**config.mk**
```make
export PLATFORM = asap7
export DESIGN_NAME = sync_updown_counter_mod
export DESIGN_NICKNAME = d
export VERILOG_FILES = /design/src/rtl/sync_updown_counter_mod.sv
export SDC_FILE = /design/constraint.sdc
export NUM_CORES = 1
export LEC_CHECK = 0
export CORE_ASPECT_RATIO = 1.4
export CORE_MARGIN = 1
export CORE_UTILIZATION = 29
export CORNER = BC
export CTS_CLUSTER_DIAMETER = 50
export DETAILED_ROUTE_END_ITERATION = 10
export DONT_BUFFER_PORTS = 1
export SLEW_MARGIN = 15
export SYNTH_ARGS = -nofsm -noshare
export SYNTH_HDL_FRONTEND = slang
export SYNTH_SLANG_ARGS = --single-unit
```
**constraint.sdc**
```tcl
# times in ps, capacitances in fF
create_clock -name clk -period 330 [get_ports clk]
set_clock_uncertainty 10 [all_clocks]
set_input_delay 16.5 -clock clk [delete_from_list [all_inputs] [get_ports clk]]
set_output_delay 16.5 -clock clk [all_outputs]
set_load 1 [all_outputs]
```
**src/rtl/sync_updown_counter_mod.sv**
```systemverilog
// Programmable-modulus up/down counter with wrap/saturate modes and a clock-enable prescaler.
// Latency: q, tick and tc are registered and update one clk edge after the enabling inputs; at_max/at_zero are combinational.
// Backpressure: none; en low freezes both q and the prescaler phase, clr/load act regardless of en.
module sync_updown_counter_mod #(
    parameter int WIDTH      = 8,
    parameter int PRESCALE_W = 4
) (
    input  logic                  clk,
    input  logic                  reset_n,
    input  logic                  en,
    input  logic                  clr,
    input  logic                  load,
    input  logic [WIDTH-1:0]      load_val,
    input  logic                  up_dn,
    input  logic                  sat,
    input  logic [WIDTH-1:0]      mod_max,
    input  logic [PRESCALE_W-1:0] div,
    output logic [WIDTH-1:0]      q,
    output logic                  tick,
    output logic                  tc,
    output logic                  at_max,
    output logic                  at_zero
);

    logic [WIDTH-1:0]      q_q, q_d;
    logic [PRESCALE_W-1:0] pcnt_q, pcnt_d;
    logic                  tick_q, tick_d;
    logic                  tc_q, tc_d;

    logic                  step;
    logic [WIDTH-1:0]      step_val;
    logic                  step_tc;
    logic [WIDTH-1:0]      load_clamped;

    // Prescaler compare: ">=" so that lowering div below the current phase counts as a match.
    always_comb begin
        step = en && !clr && !load && (pcnt_q >= div);
    end

    // Prescaler phase: cleared by clr/load, restarts on a step, frozen while en is low.
    always_comb begin
        pcnt_d = pcnt_q;
        if (clr || load) begin
            pcnt_d = '0;
        end else if (en) begin
            if (step) begin
                pcnt_d = '0;
            end else begin
                // Only reached when pcnt_q < div, so the increment cannot overflow.
                pcnt_d = pcnt_q + PRESCALE_W'(1);
            end
        end
    end

    // Result of one count step in the current direction and mode, plus its terminal-count flag.
    always_comb begin
        step_val = q_q;
        step_tc  = 1'b0;
        if (up_dn) begin
            if (q_q < mod_max) begin
                // q_q < mod_max guarantees q_q + 1 stays within WIDTH bits.
                step_val = q_q + WIDTH'(1);
                step_tc  = sat && ((q_q + WIDTH'(1)) == mod_max);
            end else if (sat) begin
                step_val = mod_max;
                step_tc  = 1'b0;
            end else begin
                step_val = '0;
                step_tc  = 1'b1;
            end
        end else begin
            if (q_q > mod_max) begin
                // Modulus shrank under the count: snap to the new top without signalling.
                step_val = mod_max;
                step_tc  = 1'b0;
            end else if (q_q == '0) begin
                if (sat) begin
                    step_val = '0;
                    step_tc  = 1'b0;
                end else begin
                    step_val = mod_max;
                    step_tc  = 1'b1;
                end
            end else begin
                step_val = q_q - WIDTH'(1);
                step_tc  = sat && (q_q == WIDTH'(1));
            end
        end
    end

    // Loaded value is clamped into the programmed range.
    always_comb begin
        load_clamped = (load_val > mod_max) ? mod_max : load_val;
    end

    // Next-state selection with clr > load > step priority; tick/tc are single-cycle pulses.
    always_comb begin
        q_d    = q_q;
        tick_d = 1'b0;
        tc_d   = 1'b0;
        if (clr) begin
            q_d = '0;
        end else if (load) begin
            q_d = load_clamped;
        end else if (step) begin
            q_d    = step_val;
            tick_d = 1'b1;
            tc_d   = step_tc;
        end
    end

    // State registers with asynchronous active-low reset.
    always_ff @(posedge clk or negedge reset_n) begin
        if (!reset_n) begin
            q_q    <= '0;
            pcnt_q <= '0;
            tick_q <= 1'b0;
            tc_q   <= 1'b0;
        end else begin
            q_q    <= q_d;
            pcnt_q <= pcnt_d;
            tick_q <= tick_d;
            tc_q   <= tc_d;
        end
    end

    assign q       = q_q;
    assign tick    = tick_q;
    assign tc      = tc_q;
    assign at_max  = (q_q == mod_max);
    assign at_zero = (q_q == '0);

endmodule

```
Yosys cells after proc, flatten, opt, wreduce, memory -nomap -nowiden
Cells that the tools add are included.
{ "totals": {"register_bits": 14, "inputBits": 27, "output_inout_bits": 12, "wordCells": 49} }
{ "classes": {"add_sub_neg": 3, "magnitude_cmp": 4, "n_eq_ne": 3, "mux": 24, "n_reduce_logical": 11} }
{ "op_table": {"columns": ["operator", "count"], "rows": [
  ["$mux 8", 10],
  ["$eq 8x8->1", 2],
  ["$gt 8x8->1", 2],
  ["$mux 4", 3],
  ["$mux 1", 11],
  ["$add 8x1->8 const B", 1],
  ["$eq 8x1->1 const B", 1],
  ["$logic_not 8->1", 1],
  ["$lt 8x8->1", 1],
  ["$sub 8x1->8 const B", 1],
  ["$logic_and 1x1->1", 5],
  ["$add 4x1->4 const B", 1],
  ["$ge 4x4->1", 1],
  ["$reduce_bool 3->1", 1],
  ["$logic_not 1->1", 2],
  ["$reduce_bool 2->1", 1],
  ["$logic_or 1x1->1", 1]
]} }

Depth between registers and ports, before layout
Gate-level depths: netlist of the first run.
{ "logic_depth": {"word_depth": 8, "depth_mapped": 10, "ltp_nobuf": 8} }

Worst setup path before layout of the first run
OpenSTA, ideal clock, no wires.
{ "synth_timing": {"kind": "flip-flop to flip-flop", "start": "register q_q[0], in the netlist q[0]", "end": "register tc_q, in the netlist tc", "setup_time_ps": 6.0, "t_arrival_ps": 234.4, "required_ps": 314.0, "slack_ps": 79.7, "path_stages_with_launch": 9, "path_buffers": 1, "period_less_slack_ps": 250.3, "path_cell_list": "DFFASRHQNx1 > BUFx3 > OR5x2 > NOR2x1 > XNOR2x2 > AO221x1 > AND2x2 > AO221x1 > OA211x2"} }
{ "synth_between": {"elab_chain_cells": 8, "word_cells_on_any_way": 15, "cone_classes": "add/sub: 1; order compare: 2; eq/ne: 2; mux: 7; reduce/logical: 3"} }
{ "synth_rtl": {"columns": ["item", "line_no", "rtl"], "rows": [
  ["start: declaration", "25", "logic [WIDTH-1:0] q_q, q_d;"],
  ["start signal: assignment", "120", "q_q <= q_d;"],
  ["$add 8x1->8 or $eq 8x1->1 (tied branches)", "63, 86", null],
  ["$eq 8x8->1 or $logic_and 1x1->1 (tied branches)", "63, 86", null],
  ["$logic_and 1x1->1 or $mux 1 (tied branches)", "63, 76", null],
  ["$mux 1 (on tied branches)", "60, 72", null],
  ["$mux 1 (*)", "59", "if (up_dn) begin"],
  ["$mux 1 (*)", "105", "end else if (step) begin"],
  ["$mux 1 (*)", "103", "end else if (load) begin"],
  ["$mux 1 (*)", "101", "if (clr) begin"],
  ["via tc_d", "28", "logic tc_q, tc_d;"],
  ["end signal: assignment", "123", "tc_q <= tc_d;"],
  ["end: declaration", "28", null]
]} }
The timed path passes the listed nets; every way through them passes the cells marked *.
A chain may end at the register's enable or synchronous reset.

Worst setup path after layout of the first run
{ "layout_timing": {"start": "register q_q[5], in the netlist q[5]", "end": "register q_q[3], in the netlist q[3]"} }
{ "layout_between": {"elab_chain_cells": 7, "word_cells_on_any_way": 10, "cone_classes": "order compare: 2; mux: 7; reduce/logical: 1"} }
{ "layout_rtl": {"columns": ["item", "line_no"], "rows": [
  ["parallel branches: the longest is 3 deep, another holds $gt 8x8->1", null],
  ["$mux 8 (*)", "59"],
  ["$mux 8 (*)", "105"],
  ["$mux 8 (*)", "103"],
  ["$mux 8 (*)", "101"]
]} }
Mark *: on every way between the ends. The select of a mux whose other input is x is not followed.

==> metrics.cfg, run 1 <==
[status]
outcome = complete, no violations

[global_route]
grt_start_max_net_pins = 16
grt_remaining_overflow = 0
grt_pass1_wl_um = 1350
grt_usage = 0.0644
first_global_vias = 2606

[power_and_ir_drop]
powerDensity_nw_per_um2 = 8600
vdd_drop_max_v = 0.00158
leakage_nw = 21.3

[floorplan]
rows = 47
die_w_um = 11.2
coreArea_sq_um = 116
start_util = 0.296
dieHeight_um = 14.9
ios = 39
die_area_sq_um = 167

[routing]
drc_errors = 0
wirelength_um = 880
drt_iter0_markers = 106
vias = 2748
post_drt_wl_per_cell_um = 2.21
viasPerCell = 6.89
m3_length_um = 468
detail_route.first_pass.iterations = 4
m4_length_um = 86
dr.max_layer_used = M5
wl_m2_um = 271
drtAntennaViolNets = 0

[timing]
slew_violations = 0
max_clock_freq_ghz = 3.32
setup_violations = 0
setup-tns-final_ps = 0
finalCritPeriodShare = 0.912
fin_crit_ps = 301
report.final.hold_viol_count = 0
rsz0062_at_grt = no
holdWs_ps = 0.153
worst_pin_slew_ps = 85.9
worst_slack_ps = 29.0
relSlewSlack = 0.732

[logic_synthesis]
synth_top_cell_area_share = 0.154
async_reset_ff_frac = 1.00
syn_area_sq_um = 34.5
synth_warnings = 1
synthFlopType = DFFASRHQNx1
synth_cells = 279
synth_common_cells = 25 x INVx1, 17 x AO21x1, 15 x NOR2x1
synth-seq-cells = 14
syn_avg_cell_area_sq_um = 0.124
synth_largest_area_cell = DFFASRHQNx1
yosysMostFrequentCell = INVx1
ys_top_cells_by_area = DFFASRHQNx1 15%, XNOR2x2 6.5%, BUFx6f 4.7%
yosysSeqAreaShare = 0.154
ys_types = 45

[cells_and_area]
post_route_cells_drive_above_1_share = 0.403
area_growth_pct = 10.2
fin_nets = 333
diodes = 0

[setup_path]
crit_path_start = q[5]
worstReg2RegStart = q[5]
r2r_setup_slack_ps = 29
arrival_ps = 316
r2r-end = q[3]
criticalPathCategory = flop to flop
setup.worst_path.end = q[3]
required_ps = 345
worstSetupEndpointType = flop
r2r_cells = 9
start_kind = flop
crit_fanout = 13

[worst_hold_path]
holdPathStages = 2
min-delay-start = load
hold_path.class = primary input to flop

[cts]
cts_buffers = 3
max-clock-path-buffers = 2
cts_tree = built
insertion_delay_ps = 38
cts.sinks = 14
root_buffer = BUFx4
path_clk_slew_ps = 14
htree_levels = 1
post-cts-setup-buffer-count = 0

[place]
io_buffers = 0
hpwl_um = 683
place.gp.congestion = 0.546
pre_cts_slack_ps = 51.2

[flow_run]
drv_cap = 0

## stage by stage
stage          power (mW)  utilization  cells  cell area [sq um]
4_1_cts             0.328        0.326    399               38.0
3_5_place_dp        0.251        0.301    361               35.1
5_1_grt             0.339        0.326    399               38.0
3_3_place_gp        0.251        0.301    361               35.1
6_report            0.327        0.326    399               38.0
2_1_floorplan       0.258            -    292               35.1
## routing by layer
layer | GRT usage | vias to the layer above
M1 | - | 1030
M2 | 0.121 | 1511
M3 | 0.141 | 170
M4 | 0.0181 | 37
M5 | 0.0302 | 0
M6 | 0 | 0
M7 | 0 | -
## worst min path at each step
stage | endpoint
after floorplan | pcnt_q[0]
after global placement | q[7]
after detailed placement | q[7]
after CTS | tick
after global routing | q[0]
final | tick
## kinds of logic after synthesis
family                     Yosys count  share of synthesized area
adders and majority gates            3                     0.0114
buffers and inverters               53                      0.117
other                                1                    0.00127
AOI/OAI and AO/OA                   88                      0.328
and+or+nand+nor                     96                      0.274
xor gates and xnor gates            24                      0.114
DFF                                 14                      0.154
## power breakdown
group	total, mW	switching, mW	internal [mW]	leakage [nW]
combinational	0.195	0.0900	0.105	19.4
sequential	0.0729	0.0218	0.0511	1.49
clock	0.0592	0.0239	0.0353	0.381
## cells in the final DEF (no fill, tap or decap), types with 7 or more instances in the layout
cell         synthesis  routed
AO21x1              17      17
BUFx2                8      34
OA211x2             13      13
AND4x1              14      14
TIEHIx1              1      14
DFFASRHQNx1         14      14
AND3x1              10      10
XNOR2x2             14      14
NOR2x1              15      15
NAND2x1             14      14
OR2x2               10      10
AND2x2              12      12
OA21x2              12      12
AO221x1              7       7
INVx1               25      25
## final cells by class
cell class	instances	area, sq um
Fill cell	598	78.5
Multi-Input combinational cell	211	25.1
Sequential cell	14	5.31
Tap cell	94	2.74
Timing Repair Buffer	35	2.57
Inverter	27	1.21
Tie cell	14	0.612
Clock buffer	4	0.481
## flip-flops by register name (all words and copies together), names as in the netlist
register  count
tick          1
tc            1
pcnt_q        4
q             8
## critical path: stages (launching register included)
cell and delay [ps]:
DFFASRHQNx1 78, XOR2x1 25, AND4x1 29, OA21x2 30, NOR2x2 26, AO21x1 22
OR4x1 27, AOI221x1 11, BUFx2 16, BUFx2 12
## repair_timing
item,in CTS,in global routing
hold endpoints to repair,26,0
gates resized for setup,0,0
hold buffers,34,0
Power figures use the tool's default switching activity.
==> run 2, diff against run 1 <==
--- a/config.mk
+++ b/config.mk
@@ -5,6 +5,8 @@
 export SDC_FILE = /design/constraint.sdc
 export NUM_CORES = 1
 export LEC_CHECK = 0
+export CELL_PAD_IN_SITES_DETAIL_PLACEMENT = 1
+export CELL_PAD_IN_SITES_GLOBAL_PLACEMENT = 1
 export CORE_ASPECT_RATIO = 1.4
 export CORE_MARGIN = 1
 export CORE_UTILIZATION = 29
@@ -12,6 +14,7 @@
 export CTS_CLUSTER_DIAMETER = 50
 export DETAILED_ROUTE_END_ITERATION = 10
 export DONT_BUFFER_PORTS = 1
+export PLACE_DENSITY_LB_ADDON = 0.1
 export SLEW_MARGIN = 15
 export SYNTH_ARGS = -nofsm -noshare
 export SYNTH_HDL_FRONTEND = slang
==> constraint.sdc (replaced) <==
# times in ps, capacitances in fF
create_clock -name clk -period 345 [get_ports clk]
set_clock_uncertainty 10 [all_clocks]
set_input_delay 17.25 -clock clk [delete_from_list [all_inputs] [get_ports clk]]
set_output_delay 17.25 -clock clk [all_outputs]
set_load 1 [all_outputs]
==> metrics.cfg, run 2 (synthesis gave the netlist of run 1 again) <==
[power_and_ir_drop]
powerDensity_nw_per_um2 = 8350
p_switching_mw = 0.133
seqPwrFrac = 0.212
p_clk_frac = 0.181
leakage_nw = 21.3
combinationalPowerShare = 0.607
switching_share = 0.422
vdd_drop_max_v = 0.00128
p_int_mw = 0.183

[cells_and_area]
final_common_cell = BUFx2
fin_nets = 331
final_cell_mix = 30 x BUFx2, 25 x INVx1, 17 x AO21x1
fillers = 702
area_growth_pct = 9.89
largest_reg_flops = 8
regArea_sq_um = 5.31
diodes = 0
post_route_cells_drive_above_1_share = 0.399
multi_input_area_sq_um = 25.1

[status]
violations = hold timing
outcome = complete, but fails checks

[timing]
rsz0062_at_grt = no
max_clock_freq_ghz = 3.28
setup-tns-final_ps = 0
finalCritPeriodShare = 0.884
holdWs_ps = -0.248
fin_crit_ps = 305
slew_violations = 0
worst_pin_slew_ps = 82.8
relSlewSlack = 0.741
setup_violations = 0
report.final.hold_viol_count = 1

[global_route]
grt_usage = 0.0765
first_global_vias = 2707
grt_remaining_overflow = 0
grt_start_max_net_pins = 16
grt_pass1_wl_um = 1580

[setup_path]
crit_fanout = 12
crit_top_cell = BUFx2
path_delay_family = compound AO/OA/AOI/OAI gates
path_cells = XOR2x2, OA211x2, OA21x2, NOR2x2, AO21x1, OR4x1, BUFx2, AOI221x1, BUFx2
r2r_cells = 9
arrival_ps = 322
worstSetupEndpointType = flop
path_buf_inv = 2
slowest_delay_ps = 76
crit_cells = 9
required_ps = 362
critical_path.slowest_cell = DFFASRHQNx1
start_kind = flop
criticalPathCategory = flop to flop

[cts]
cts_resized = 0
cts.sinks = 14
max-clock-path-buffers = 2
cts_buffers = 3
cts_tree = built
post-cts-setup-buffer-count = 0
root_buffer = BUFx4
insertion_delay_ps = 38
path_clk_slew_ps = 15
htree_levels = 1

[routing]
drt_iter0_markers = 70
wirelength_um = 1030
post_drt_wl_per_cell_um = 2.59
detail_route.first_pass.iterations = 4
vias = 2706
drc_errors = 0
drtAntennaViolNets = 0
viasPerCell = 6.82

[worst_hold_path]
holdPathStages = 3
hold_path.class = primary input to flop

[floorplan]
die_w_um = 11.2
ios = 39
rows = 47
dieHeight_um = 14.9
coreArea_sq_um = 116
die_area_sq_um = 167
start_util = 0.296

[place]
io_buffers = 0
place.gp.congestion = 0.558
hpwl_um = 779

[flow_run]
drv_cap = 0

## run 2: cell types whose count changed in the layout (fill, tap and decap cells not counted), sizes merged
cell,change
BUF,-2
## run 2: repair_timing
action,4_1_cts,5_1_grt
endpoints found under the hold margin,26,0
hold buffers,30,0
endpoints found under the setup margin,0,0
## run 2: per-layer routing
| layer | routed length [um] | part of all wire | global-route usage | up-vias |
|---|---|---|---|---|
| M1 | - | - | - | 1028 |
| M2 | 361 | 0.35 | 0.156 | 1516 |
| M3 | 553 | 0.54 | 0.169 | 137 |
| M4 | 81 | 0.079 | 0.0211 | 25 |
| M5 | 32 | 0.031 | 0.0205 | 0 |
| M6 | 0 | 0 | 0 | 0 |
| M7 | 0 | 0 | 0 | - |
## run 2: cell type report
class	count	area share
Multi-Input combinational cell	211	0.662
Timing Repair Buffer	33	0.0646
Tie cell	14	0.0162
Tap cell	94	0.0723
Clock buffer	4	0.0127
Sequential cell	14	0.140
Inverter	27	0.0319
## run 2: worst reg2reg max path, stage by stage (launching register included)
cell and delay, ps:
DFFASRHQNx1 76, XOR2x2 40, OA211x2 21, OA21x2 29, NOR2x2 28, AO21x1 23, OR4x1 26, BUFx2 15
AOI221x1 10, BUFx2 16
## run 2: worst paths after layout
kind | startpoint | end | slack, ps
setup / recovery | q[2] | q[3] | 40
hold / removal | load | q[5] | -0.2
setup reg to reg | q[2] | q[3] | 40
hold reg to reg | pcnt_q[2] | pcnt_q[2] | 44
max in group asynchronous | reset_n | q[7] | 306
min in group asynchronous | reset_n | pcnt_q[0] | 7
## run 2: power by group through the flow
stage               Sequential [mW]  Clock, mW  Combinational [mW]
floorplan                    0.0550          0               0.192
global placement             0.0675          0               0.178
detailed placement           0.0677          0               0.178
CTS                          0.0668     0.0575               0.193
global route                 0.0679     0.0598               0.201
finish                       0.0669     0.0573               0.192
## run 2: per-stage QoR
stage	total power, mW	util	worst slack, ps	std cells	cell area, sq um
floorplan	0.247	-	94.7	292	35.1
global placement	0.245	0.302	61.5	363	35.2
detailed placement	0.245	0.302	61.9	363	35.2
CTS	0.317	0.325	42.6	397	37.9
global route	0.328	0.325	32.4	397	37.9
finish	0.316	0.325	40.0	397	37.9
==> run 3, diff against run 2 <==
--- a/config.mk
+++ b/config.mk
@@ -14,6 +14,7 @@
 export CTS_CLUSTER_DIAMETER = 50
 export DETAILED_ROUTE_END_ITERATION = 10
 export DONT_BUFFER_PORTS = 1
+export GPL_TIMING_DRIVEN = 0
 export PLACE_DENSITY_LB_ADDON = 0.1
 export SLEW_MARGIN = 15
 export SYNTH_ARGS = -nofsm -noshare
==> metrics.cfg, run 3 (synthesis gave the netlist of run 1 again) <==
[status]
outcome = complete, but fails checks
violations = hold timing

[cells_and_area]
final_common_cell = BUFx2
final_cell_mix = 28 x BUFx2, 25 x INVx1, 17 x AO21x1
diodes = 0
fin_cells = 410
fin_nets = 344
largest_reg_flops = 8
post_route_cells_drive_above_1_share = 0.424
area_growth_pct = 15.2

[cts]
insertion_delay_ps = 39
path_clk_slew_ps = 15
cts_tree = built
cts_buffers = 3
max-clock-path-buffers = 2
htree_levels = 1
root_buffer = BUFx4
cts.sinks = 14

[timing]
holdWs_ps = -1.97
setup_violations = 0
relSlewSlack = 0.826
worst_slack_ps = 74.3
finalCritPeriodShare = 0.785
slew_violations = 0
max_clock_freq_ghz = 3.69
report.final.hold_viol_count = 2
fin_crit_ps = 271
worst_pin_slew_ps = 55.7
setup-tns-final_ps = 0
rsz0062_at_grt = no

[global_route]
grt_remaining_overflow = 0
grt_pass1_wl_um = 1540
grt_start_max_net_pins = 15
first_global_vias = 2734
grt_usage = 0.0750

[floorplan]
rows = 47
start_util = 0.296
coreArea_sq_um = 116
ios = 39
die_area_sq_um = 167
die_w_um = 11.2
dieHeight_um = 14.9

[setup_path]
path_buf_inv = 4
worstReg2RegStart = q[4]
r2r_cells = 11
r2r-end = q[3]
worstSetupEndpointType = flop
slowest_delay_ps = 43
arrival_ps = 287
critical_path.slowest_cell = DFFASRHQNx1
crit_fanout = 10
r2r_setup_slack_ps = 74
path_delay_family = simple AND/OR/NAND/NOR gates
required_ps = 361
path_cells = BUFx6f, XOR2x1, AND4x1, OA21x2, BUFx6f, NOR2x2, BUFx6f, AO21x1, OR4x1, AOI221x1, BUFx2
crit_top_cell = BUFx6f
start_kind = flop
criticalPathCategory = flop to flop

[place]
place_inst = 386
hpwl_um = 775
io_buffers = 0
pre_cts_slack_ps = 79.8
place.gp.congestion = 0.560

[flow_run]
drv_cap = 0

[routing]
drt_iter0_markers = 95
post_drt_wl_per_cell_um = 2.48
viasPerCell = 6.74
drc_errors = 0
wirelength_um = 1020
detail_route.first_pass.iterations = 4
vias = 2762
drtAntennaViolNets = 0

[worst_hold_path]
hold_path.class = primary input to flop
min-delay-start = load
holdPathEnd = q[5]
holdPathStages = 3

[power_and_ir_drop]
leakage_nw = 23.3
power.total_mw = 0.335
powerDensity_nw_per_um2 = 8430
vdd_drop_max_v = 0.00127

[run 3: metrics by stage]
stage,cell area (sq um),hold slack [ps],util
detailed placement,37.8,-9.13,0.324
global placement,37.8,-9.22,0.324
floorplan,35.1,-9.65,-
finish,39.7,-1.97,0.341
global route,39.7,0.590,0.341
CTS,39.7,0.0216,0.341
[run 3: report_power, final]
group	internal [mW]	switching, mW	total, mW
sequential	0.0487	0.00572	0.0544
clock	0.0338	0.0239	0.0577
combinational	0.111	0.112	0.223
[run 3: routing by layer]
metal  up-vias  track usage  routed length (um)
M7           -            0                   0
M6           0            0                   0
M5           0       0.0220                  35
M4          23       0.0203                  71
M3         106        0.161                 528
M2        1576        0.158                 381
M1        1057            -                   -
[run 3: area by class of cell]
cell class	count	area, sq um
flip-flops and latches	14	5.31
well taps	94	2.74
fillers	695	76.8
inverters	27	1.21
plain buffers	26	2.83
tie cells	14	0.612
clock buffers	4	0.481
repair buffers	20	1.46
multi-input cells	211	25.1
[run 3: worst reg2reg max path, stage by stage (launching register included)]
cell and delay (ps):
DFFASRHQNx1 43, BUFx6f 18, XOR2x1 19, AND4x1 29, OA21x2 21, BUFx6f 16
NOR2x2 12, BUFx6f 17, AO21x1 19, OR4x1 27, AOI221x1 12, BUFx2 16
[run 3: what timing repair did]
| action | 4_1_cts | 5_1_grt |
|---|---|---|
| setup endpoints to repair | 0 | 0 |
| setup buffers | 0 | 0 |
| endpoints found under the hold margin | 23 | 0 |
| resized for setup | 0 | 0 |
| hold buffers | 20 | 0 |
[run 3: worst max-delay path by stage]
| stage | startpoint | to | slack [ps] | cells past startpoint |
|---|---|---|---|---|
| after CTS | q[6] | q[3] | 77 | 11 |
| after detailed placement | q[0] | tc | 80 | 8 |
| after global routing | q[6] | q[3] | 66 | 11 |
| after global placement | q[0] | tc | 81 | 8 |
| final | q[4] | q[3] | 74 | 11 |
| after floorplan | q[0] | tc | 95 | 8 |
